`src/rtl/multiplicador_seq.sv`:
```
// Sequential radix-2 shift-add multiplier: unsigned Q8.16 x Q8.16 -> Q16.16, start/done handshake.
// Optional round-half-up with saturation when MULT_ROUND_EN is defined; truncation otherwise.
module multiplicador_seq #(
    parameter int unsigned W_IN  = 24,
    parameter int unsigned FRAC  = 16,
    parameter int unsigned W_OUT = 32
) (
    input  logic             clk,
    input  logic             rst_n,
    input  logic             start,
    input  logic [W_IN-1:0]  in1,
    input  logic [W_IN-1:0]  in2,
    output logic [W_OUT-1:0] out,
    output logic             busy,
    output logic             done
);

    localparam int unsigned W_ACC = 2 * W_IN;
    localparam int unsigned CW    = $clog2(W_IN);

    typedef enum logic [1:0] {
        IDLE   = 2'd0,
        RUN    = 2'd1,
        FINISH = 2'd2
    } state_t;

    state_t             state_q, state_d;
    logic [W_ACC-1:0]   mcand_q, mcand_d;
    logic [W_IN-1:0]    mplier_q, mplier_d;
    logic [W_ACC-1:0]   acc_q, acc_d;
    logic [CW-1:0]      cnt_q, cnt_d;
    logic [W_OUT-1:0]   out_q, out_d;
    logic               busy_q, busy_d;
    logic               done_q, done_d;
    logic [W_OUT-1:0]   result;

`ifdef MULT_ROUND_EN
    logic [W_OUT:0] rnd_sum;

    // Carry out of the rounding add means the truncated value was all ones: saturate.
    always_comb begin
        rnd_sum = {1'b0, acc_q[W_ACC-1:FRAC]} + (W_OUT+1)'(acc_q[FRAC-1]);
        result  = rnd_sum[W_OUT] ? '1 : rnd_sum[W_OUT-1:0];
    end

    logic unused_frac;
    assign unused_frac = ^acc_q[FRAC-2:0];
`else
    assign result = acc_q[W_ACC-1:FRAC];

    logic unused_frac;
    assign unused_frac = ^acc_q[FRAC-1:0];
`endif

    always_ff @(posedge clk or negedge rst_n) begin
        if (!rst_n) begin
            state_q  <= IDLE;
            mcand_q  <= '0;
            mplier_q <= '0;
            acc_q    <= '0;
            cnt_q    <= '0;
            out_q    <= '0;
            busy_q   <= 1'b0;
            done_q   <= 1'b0;
        end else begin
            state_q  <= state_d;
            mcand_q  <= mcand_d;
            mplier_q <= mplier_d;
            acc_q    <= acc_d;
            cnt_q    <= cnt_d;
            out_q    <= out_d;
            busy_q   <= busy_d;
            done_q   <= done_d;
        end
    end

    always_comb begin
        state_d  = state_q;
        mcand_d  = mcand_q;
        mplier_d = mplier_q;
        acc_d    = acc_q;
        cnt_d    = cnt_q;
        out_d    = out_q;
        busy_d   = busy_q;
        done_d   = 1'b0;
        unique case (state_q)
            IDLE: begin
                if (start) begin
                    mcand_d  = {{(W_ACC-W_IN){1'b0}}, in1};
                    mplier_d = in2;
                    acc_d    = '0;
                    cnt_d    = '0;
                    busy_d   = 1'b1;
                    state_d  = RUN;
                end
            end
            RUN: begin
                // Multiplicand walks left, multiplier walks right: bit 0 always selects.
                if (mplier_q[0]) begin
                    acc_d = acc_q + mcand_q;
                end
                mcand_d  = mcand_q << 1;
                mplier_d = mplier_q >> 1;
                cnt_d    = cnt_q + CW'(1);
                if (cnt_q == CW'(W_IN - 1)) begin
                    state_d = FINISH;
                end
            end
            FINISH: begin
                out_d   = result;
                done_d  = 1'b1;
                busy_d  = 1'b0;
                state_d = IDLE;
            end
            default: begin
                state_d = IDLE;
            end
        endcase
    end

    assign out  = out_q;
    assign busy = busy_q;
    assign done = done_q;

endmodule

```
`config.mk`:
```
export PLATFORM = ihp-sg13g2
export DESIGN_NAME = multiplicador_seq
export DESIGN_NICKNAME = d
export VERILOG_FILES = /design/src/rtl/multiplicador_seq.sv
export SDC_FILE = /design/constraint.sdc
export NUM_CORES = 1
export LEC_CHECK = 0
export BUFFER_PORTS_ARGS = -buffer_cell sg13g2_buf_2
export CAP_MARGIN = 30
export CELL_PAD_IN_SITES_DETAIL_PLACEMENT = 0
export CELL_PAD_IN_SITES_GLOBAL_PLACEMENT = 1
export CORE_MARGIN = 22
export CORE_UTILIZATION = 30
export DETAILED_ROUTE_END_ITERATION = 8
export GPL_ROUTABILITY_DRIVEN = 0
export HOLD_SLACK_MARGIN = 0.02
export PLACE_DENSITY_LB_ADDON = 0.12
export SETUP_SLACK_MARGIN = 0.5
export SYNTH_ARGS = -nofsm -noshare
export SYNTH_HDL_FRONTEND = slang
export SYNTH_SLANG_ARGS = --single-unit
export TNS_END_PERCENT = 10
```
`constraint.sdc`:
```
create_clock -name clk -period 2.35 [get_ports clk]
set_clock_uncertainty 0.2 [all_clocks]
set_input_delay 0.47 -clock clk [delete_from_list [all_inputs] [get_ports clk]]
set_output_delay 0.47 -clock clk [all_outputs]
set_load 0.05 [all_outputs]
```
==> results of run 1 <==
## power by group through the flow
stage / clock (mW) / sequential, mW / combinational [mW]
3_5_place_dp: 0 / 5.45 / 3.58
3_3_place_gp: 0 / 5.44 / 3.58
6_report: 2.98 / 5.43 / 3.67
5_1_grt: 3.15 / 5.52 / 4.17
2_1_floorplan: 0 / 5.22 / 2.84
4_1_cts: 3.03 / 5.43 / 3.70
## cell usage after synthesis, types with 25 or more instances
cell type	n
o21ai_1	132
a21o_1	34
dfrbpq_1	161
mux2_1	25
xnor2_1	40
a22oi_1	52
a21oi_1	88
nor3_1	28
inv_1	71
nand2_1	141
nor2_1	63
buf_1	90
nand3_1	29
nor2b_1	54
## cells by family (layout without fill, tap and decap cells)
logic type,Yosys count,count (layout)
mux,26,26
flops,161,161
compound gates,321,321
buf+inv,195,465
simple gates,429,429
xor+xnor,59,59
## placed cells by master (no fill, tap or decap), types with 14 or more instances in the layout
cell      instances
buf_1           227
dfrbpq_1        147
nand2_1         137
o21ai_1         132
buf_2           108
a21oi_1          81
inv_1            72
nor2_1           59
nor2b_1          53
a22oi_1          52
xnor2_1          40
buf_8            36
a21o_1           33
nand3_1          29
mux2_1           25
nand3b_1         22
nor3_1           20
xor2_1           19
or2_1            17
nand4_1          16
buf_16           16
a221oi_1         14
or3_1            14
dfrbpq_2         14
## worst reg2reg max path, stage by stage, from the launching register on
cell	delay, ns
dfrbpq_2	0.21
nand2_1	0.07
nor2b_1	0.11
nand4_1	0.16
a21o_2	0.20
o21ai_1	0.09
a21o_1	0.16
nand4_1	0.14
a221oi_1	0.21
buf_2	0.14
nor4_2	0.05
nor4_2	0.15
xnor2_1	0.14
mux2_1	0.18
a21o_1	0.10
## layer usage
layer	global-route usage	vias to the layer above	routed length [µm]
Metal1	-	4713	-
Metal2	0.147	3785	20200
Metal3	0.102	63	17200
Metal4	0.000318	0	271
Metal5	0	-	0
## registers in the layout, summed over array words and instances (netlist names)
signal,flops
done,1
mplier_q,24
state_q,2
mcand_q,48
acc_q,48
cnt_q,5
busy,1
out,32
## layout make-up
| class | instances | area (µm²) |
|---|---|---|
| inverters | 71 | 386 |
| fillers | 3879 | 37700 |
| repair buffers | 342 | 2770 |
| flip-flops and latches | 161 | 7910 |
| multi-input cells | 835 | 8500 |
| clock buffers | 51 | 1520 |
| clock inverters | 1 | 5.44 |
## path summary, 6_finish.rpt
check	slack, ns	endpoint	cells past startpoint
max in group asynchronous	1.16	mcand_q[27]$_DFFE_PN0P_	4
min	0.08	out[27]$_DFFE_PN0P_	2
min in group asynchronous	0.09	mcand_q[21]$_DFFE_PN0P_	1
min reg2reg	0.08	out[27]$_DFFE_PN0P_	2
max	-0.08	acc_q[23]$_DFFE_PN0P_	14
max reg2reg	-0.08	acc_q[23]$_DFFE_PN0P_	14
## timing repair
action | CTS | global route
endpoints found under the setup margin | 41 | 35
pin swaps | 53 | 35
setup buffers | 11 | 3
endpoints found under the hold margin | 0 | 0
gates cloned | 0 | 0
resized for setup | 41 | 10
## per-stage QoR
| step | std cells | util | power [mW] | worst slack (ns) |
|---|---|---|---|---|
| floorplan | 1191 | - | 8.06 | 0.136 |
| global placement | 1395 | 0.327 | 9.02 | -0.148 |
| detailed placement | 1395 | 0.327 | 9.03 | -0.190 |
| CTS | 1458 | 0.358 | 12.2 | -0.0373 |
| global route | 1461 | 0.359 | 12.9 | -0.274 |
| finish | 1461 | 0.359 | 12.1 | -0.0811 |
==> impl_metrics.ini, run 1 <==
[status]
status = finished with violations
violations = fanout limit, setup timing

[yosys]
yosys_most_used_dff = dfrbpq_1
synth_compound_area_frac = 0.181
synth-simple-area-share = 0.211
synth_area_um2 = 17800
yosys-top-cells-area = dfrbpq_1 44%, o21ai_1 6.7%, nand2_1 5.8%
post_synth.cell_area_avg_um2 = 14.9
synth_comb_area_leader = simple AND/OR/NAND/NOR gates
synth_nets = 1242
synthXorXnorAreaFrac = 0.0482
yosysTopAreaCell = dfrbpq_1
synthMuxAreaShare = 0.0266
ys_ff_latch = 161
synthCells = 1191
synth_warnings = 1
netlist.area_leader.share = 0.444
yosysSeqAreaShare = 0.444
ys_types = 33

[cells_and_area]
final_nets = 1511
drive_above_1_share = 0.148
antenna-diode-count = 0
area_growth_pct = 18.7
stdcell_area_um2 = 21100

[power_and_ir_drop]
p_int_mw = 8.51
comb_power_share = 0.304
power_switching_mw = 3.57
irDropWorstVdd_mv = 8.09
p_seq_frac = 0.449
sw_frac_of_total = 0.295
clkPwrFrac = 0.247
p_leak_nw = 2450
cellPowerDensity_nw_per_um2 = 573

[die]
fp.dieH_um = 287
core_area_um2 = 58800
tap_cells = 0
num_rows = 64
die_x_um = 287
initial_core_util = 0.302
die-area_um2 = 82600
pin_count = 85

[timing]
maxSlewHeadroom = 0.799
tightest_slew_ns = 0.505
rsz0062_at_grt = yes
drv_fanout = 1
min_period_ns = 2.43
slew_viol_final = 0
min_period_over_period = 1.03
fmax_mhz = 411
postLayoutSetupSlackWorst_ns = -0.0811
holdWs_ns = 0.0766
fin_tns_setup_ns = -0.137
hold_viol = 0
report.final.setup_viol = 3

[drt]
drt_iter0_drc = 311
totalWireLength_um = 37700
via_per_inst = 5.86
drc_errors = 0
routedWlPerCell_um = 25.8
via_count = 8561
dr.pass1.iters = 4
drtAntennaViolNets = 0

[worst_setup_path]
crit_path_top_delay_cell = dfrbpq_2
slowest_delay_ns = 0.21
critPathBufInv = 1
critical_path_class = reg -> reg
worstSetupStartpoint = acc_q[8]$_DFFE_PN0P_
worstSetupEndpointType = register
critPathLaunchType = register
cp_cell_sequence = nand2_1, nor2b_1, nand4_1, a21o_2, o21ai_1, a21o_1, nand4_1, a221oi_1, buf_2, nor4_2, nor4_2, xnor2_1, mux2_1, a21o_1
arrival_ns = 2.49
critPathRequiredTime_ns = 2.41
reg2reg_from = acc_q[8]$_DFFE_PN0P_
crit_family = compound AO/OA/AOI/OAI gates
critical_path.max_fanout = 6

[hold_path]
hold_start = out[27]$_DFFE_PN0P_
hold_path.class = reg -> reg

[global_routing]
grt_overflow = 0
track_usage = 0.0613
grt_pass1_wl_um = 59000
antenna_found_initial = 0
grt_max_degree = 17
grt_pass1_vias = 9033

[clock_tree]
cts_tree = built
numCtsBuffers = 49
h-tree-depth = 5
clockBufferDepth = 3
clock-sinks = 161
clockRootBuffer = buf_8
clkSlewWorstSetupHoldPaths_ns = 0.03
clk_latency_ns = 0.38
postCtsHoldBufs = 0

[placed_design]
dp_hpwl_um = 29400
io_buffers = 84
placed_area_um2 = 19200

[flow_run]
drv_cap = 0
Power figures use the tool's default switching activity.
==> inputs of run 2 (changes only) <==
--- a/config.mk
+++ b/config.mk
@@ -6,7 +6,7 @@
 export NUM_CORES = 1
 export LEC_CHECK = 0
 export BUFFER_PORTS_ARGS = -buffer_cell sg13g2_buf_2
-export CAP_MARGIN = 30
+export CAP_MARGIN = 20
 export CELL_PAD_IN_SITES_DETAIL_PLACEMENT = 0
 export CELL_PAD_IN_SITES_GLOBAL_PLACEMENT = 1
 export CORE_MARGIN = 22
@@ -16,6 +16,7 @@
 export HOLD_SLACK_MARGIN = 0.02
 export PLACE_DENSITY_LB_ADDON = 0.12
 export SETUP_SLACK_MARGIN = 0.5
+export SKIP_LAST_GASP = 1
 export SYNTH_ARGS = -nofsm -noshare
 export SYNTH_HDL_FRONTEND = slang
 export SYNTH_SLANG_ARGS = --single-unit
==> constraint.sdc (replaced) <==
create_clock -name clk -period 2.45 [get_ports clk]
set_clock_uncertainty 0.2 [all_clocks]
set_input_delay 0.49 -clock clk [delete_from_list [all_inputs] [get_ports clk]]
set_output_delay 0.49 -clock clk [all_outputs]
set_load 0.05 [all_outputs]
==> impl_metrics.ini, run 2 (synthesis gave the netlist of run 1 again) <==
[power_and_ir_drop]
cellPowerDensity_nw_per_um2 = 550
power_mw = 11.5
comb_power_share = 0.297
sw_frac_of_total = 0.297
p_seq_frac = 0.454
power_switching_mw = 3.43
irDropWorstVdd_mv = 8.53
p_leak_nw = 2460
clkPwrFrac = 0.249
p_int_mw = 8.12

[drt]
drtAntennaViolNets = 0
drc_errors = 0
totalWireLength_um = 38600
routedWlPerCell_um = 26.7
via_count = 8644
dr.pass1.iters = 4
drt_iter0_drc = 324
via_per_inst = 5.96

[cells_and_area]
stdcell_area_um2 = 21000
mostFrequentLayoutCell = buf_1
final_cell_mix = 213 x buf_1, 149 x dfrbpq_1, 140 x nand2_1
final_nets = 1500
antenna-diode-count = 0
drive_above_1_share = 0.141
fin_util = 0.358
fill_cells = 3853
area_growth_pct = 18.2

[clock_tree]
clk_latency_ns = 0.38
clockBufferDepth = 3
clockRootBuffer = buf_8
numCtsBuffers = 49
clkSlewWorstSetupHoldPaths_ns = 0.03
clock-sinks = 161
h-tree-depth = 5
cts_tree = built
postCtsHoldBufs = 0

[timing]
slew_viol_final = 0
rsz0062_at_grt = yes
min_period_ns = 2.42
hold_viol = 0
report.final.setup_viol = 0
tightest_slew_ns = 0.460
holdWs_ns = 0.0791
maxSlewHeadroom = 0.817
min_period_over_period = 0.989
drv_fanout = 1
fmax_mhz = 413
fin_tns_setup_ns = 0

[worst_setup_path]
critPathRequiredTime_ns = 2.50
worstSetupEndpointType = register
critical_path.max_fanout = 4
arrival_ns = 2.47
critical_path_class = reg -> reg
critPathLaunchType = register

[global_routing]
track_usage = 0.0619
antenna_found_initial = 0
grt_pass1_wl_um = 59600
grt_pass1_vias = 9096
grt_overflow = 0
grt_max_degree = 17

[hold_path]
hold_path.class = reg -> reg

[die]
fp.dieH_um = 287
initial_core_util = 0.302
die-area_um2 = 82600
die_x_um = 287
core_area_um2 = 58800
tap_cells = 0
pin_count = 85
num_rows = 64

[status]
violations = fanout limit
status = finished with violations

[placed_design]
dp_hpwl_um = 29500
placed_area_um2 = 19100
io_buffers = 84

[flow_run]
drv_cap = 0
## run 2: final cells by class
class                           count  area [µm²]  area share
Inverter                           71         386      0.0184
Clock buffer                       51        1520      0.0723
Sequential cell                   161        7910       0.376
Timing Repair Buffer              331        2760       0.131
Multi-Input combinational cell    835        8430       0.401
Clock inverter                      1        5.44    0.000259
## run 2: metrics by stage
step                setup slack, ns  cells
global placement             0.0598   1362
global route                 -0.146   1450
finish                       0.0275   1450
floorplan                     0.236   1191
CTS                          0.0272   1438
detailed placement           0.0205   1362
## run 2: power by group through the flow
stage / sequential [mW] / combinational [mW] / clock [mW]
2_1_floorplan: 5.01 / 2.72 / 0
3_3_place_gp: 5.27 / 3.34 / 0
3_5_place_dp: 5.27 / 3.35 / 0
4_1_cts: 5.25 / 3.43 / 2.93
5_1_grt: 5.34 / 3.88 / 3.04
6_report: 5.24 / 3.43 / 2.88
## run 2: repair_timing
action	CTS	global route
endpoints found under the setup margin	31	62
setup buffers	24	12
gates resized for setup	15	15
pin swaps	28	27
## run 2: worst max-delay path, stage by stage (launching register included)
cell and delay, ns:
dfrbpq_2 0.19, a22oi_1 0.12, nor4_2 0.18, o21ai_1 0.10, a21o_2 0.17, a22oi_1 0.12, a221oi_1 0.13, buf_8 0.11
a221oi_1 0.17, or3_1 0.19, buf_1 0.11, a21oi_2 0.07, o21ai_1 0.13, xnor2_1 0.12, a21oi_1 0.09, o21ai_1 0.09
## run 2: worst paths after layout
| check | start | to | slack [ns] | depth (start not counted) |
|---|---|---|---|---|
| min | out[27]$_DFFE_PN0P_ | out[27]$_DFFE_PN0P_ | 0.08 | 2 |
| min reg2reg | out[27]$_DFFE_PN0P_ | out[27]$_DFFE_PN0P_ | 0.08 | 2 |
| min in group asynchronous | rst_n | acc_q[12]$_DFFE_PN0P_ | 0.38 | 2 |
| max reg2reg | acc_q[1]$_DFFE_PN0P_ | acc_q[43]$_DFFE_PN0P_ | 0.03 | 15 |
| max | acc_q[1]$_DFFE_PN0P_ | acc_q[43]$_DFFE_PN0P_ | 0.03 | 15 |
| max in group asynchronous | rst_n | acc_q[32]$_DFFE_PN0P_ | 1.20 | 3 |
## run 2: layer usage
metal	vias to the layer above	global-route usage	wire, µm
Metal4	0	0.000741	380
Metal2	3899	0.145	20300
Metal3	66	0.106	18000
Metal1	4679	-	-
Metal5	-	0	0
==> inputs of run 3 (changes only) <==
==> constraint.sdc (replaced) <==
create_clock -name clk -period 3 [get_ports clk]
set_clock_uncertainty 0.2 [all_clocks]
set_input_delay 0.6 -clock clk [delete_from_list [all_inputs] [get_ports clk]]
set_output_delay 0.6 -clock clk [all_outputs]
set_load 0.05 [all_outputs]
==> impl_metrics.ini, run 3 (synthesis gave the netlist of run 1 again) <==
[status]
status = finished with violations
violations = fanout limit

[placed_design]
io_buffers = 84
dp_slack_ns = 0.292
dpl.cell_count = 1273
dp_hpwl_um = 27900
placed_area_um2 = 18200

[drt]
via_count = 8340
drtAntennaViolNets = 0
wl_metal2_um = 19200
metal4_length_um = 437
via_per_inst = 6.10
drt_iter0_drc = 306
routedWlPerCell_um = 27.0
dr.pass1.iters = 5
metal3WireLength_um = 17300
totalWireLength_um = 37000
highest_layer = Metal4
drc_errors = 0

[timing]
rsz0062_at_grt = yes
fin_tns_setup_ns = 0
postLayoutSetupSlackWorst_ns = 0.553
tightest_slew_ns = 0.424
hold_viol = 0
fmax_mhz = 409
report.final.setup_viol = 0
min_period_ns = 2.45
slew_viol_final = 0
maxSlewHeadroom = 0.831
holdWs_ns = 0.0784
drv_fanout = 1
min_period_over_period = 0.816

[power_and_ir_drop]
p_leak_nw = 2490
irDropWorstVdd_mv = 18.0
cellPowerDensity_nw_per_um2 = 453
power_mw = 9.20

[worst_setup_path]
cp_cell_sequence = a21o_1, nand3_1, a21o_1, and4_1, o21ai_1, a21o_1, nand4_1, a221oi_1, buf_2, nor4_1, nor4_1, xnor2_1, mux2_1, a21o_1
critical_path_class = reg -> reg
crit_path_frequent_cell = a21o_1
worstSetupEndpointType = register
arrival_ns = 2.52
critical_path.max_fanout = 7
critPathLaunchType = register
crit_path_top_delay_cell = dfrbpq_1
slowest_delay_ns = 0.23
r2r_cells = 14
critPathRequiredTime_ns = 3.07

[die]
fp.dieH_um = 287
die-area_um2 = 82600
initial_core_util = 0.302
die_x_um = 287
core_area_um2 = 58800
num_rows = 64
pin_count = 85
tap_cells = 0

[global_routing]
track_usage = 0.0598
grt_max_degree = 17
grt_overflow = 0
grt_pass1_wl_um = 57400
antenna_found_initial = 0
grt_pass1_vias = 8813

[cells_and_area]
final_cells = 1367
area_growth_pct = 14.2
fin_util = 0.345
final_cell_mix = 148 x buf_1, 137 x nand2_1, 135 x dfrbpq_1
stdcell_area_um2 = 20300
drive_above_1_share = 0.151
final_nets = 1419
mostFrequentLayoutCell = buf_1
antenna-diode-count = 0

[clock_tree]
clockBufferDepth = 3
clock-sinks = 161
clockRootBuffer = buf_8
h-tree-depth = 5
clk_latency_ns = 0.38
clkSlewWorstSetupHoldPaths_ns = 0.03
cts_tree = built
numCtsBuffers = 49

[hold_path]
hold_depth = 2
hold_path.class = reg -> reg

[flow_run]
drv_cap = 0
==> run 3: cell types whose count changed in the layout (fill, tap and decap cells not counted), moves of 2 or more <==
cell | before | now
buf_1 | 213 | 148
buf_2 | 107 | 99
buf_4 | 5 | 2
buf_8 | 41 | 34
dfrbpq_1 | 149 | 135
dfrbpq_2 | 12 | 26
nand2_1 | 140 | 137
nand2_2 | 1 | 4
nor2_1 | 60 | 57
nor2_2 | 4 | 7
nor4_1 | 6 | 8
nor4_2 | 7 | 5
==> run 3: metal layers <==
metal | global-route usage | up-vias
Metal1 | - | 4523
Metal2 | 0.141 | 3750
Metal3 | 0.102 | 67
Metal4 | 0 | 0
Metal5 | 0 | -
==> run 3: worst paths after layout <==
kind                                 startpoint                 endpoint  slack (ns)
setup / recovery           acc_q[7]$_DFFE_PN0P_    acc_q[23]$_DFFE_PN0P_        0.55
hold / removal              out[23]$_DFFE_PN0P_      out[23]$_DFFE_PN0P_        0.08
setup reg to reg           acc_q[7]$_DFFE_PN0P_    acc_q[23]$_DFFE_PN0P_        0.55
hold reg to reg             out[23]$_DFFE_PN0P_      out[23]$_DFFE_PN0P_        0.08
max in group asynchronous                 rst_n      out[17]$_DFFE_PN0P_        1.56
min in group asynchronous                 rst_n  mcand_q[20]$_DFFE_PN0P_        0.38
==> run 3: repair_timing <==
action                     in CTS  in global routing
pin swaps                       7                 36
hold buffers                    0                  0
setup buffers                  15                 29
gates resized for setup         5                 56
setup endpoints to repair      14                 21
==> run 3: critical path: cells and delay by family (launching register included) <==
kind	cells	cell delay, ns
compound gates	6	0.87
xor+xnor	1	0.14
buf+inv	1	0.12
flops	1	0.23
mux	1	0.18
simple gates	5	0.58
==> run 3: report_power, final <==
group	internal, mW	total (mW)	switching (mW)
logic	1.03	2.49	1.46
clock network	1.58	2.32	0.733
registers	3.88	4.39	0.510
==> run 3: area by class of cell <==
type | instances | area [µm²]
Clock buffer | 49 | 1500
Clock inverter | 1 | 5.44
Fill cell | 3919 | 38500
Inverter | 71 | 388
Multi-Input combinational cell | 835 | 8430
Sequential cell | 161 | 7930
Timing Repair Buffer | 250 | 2020
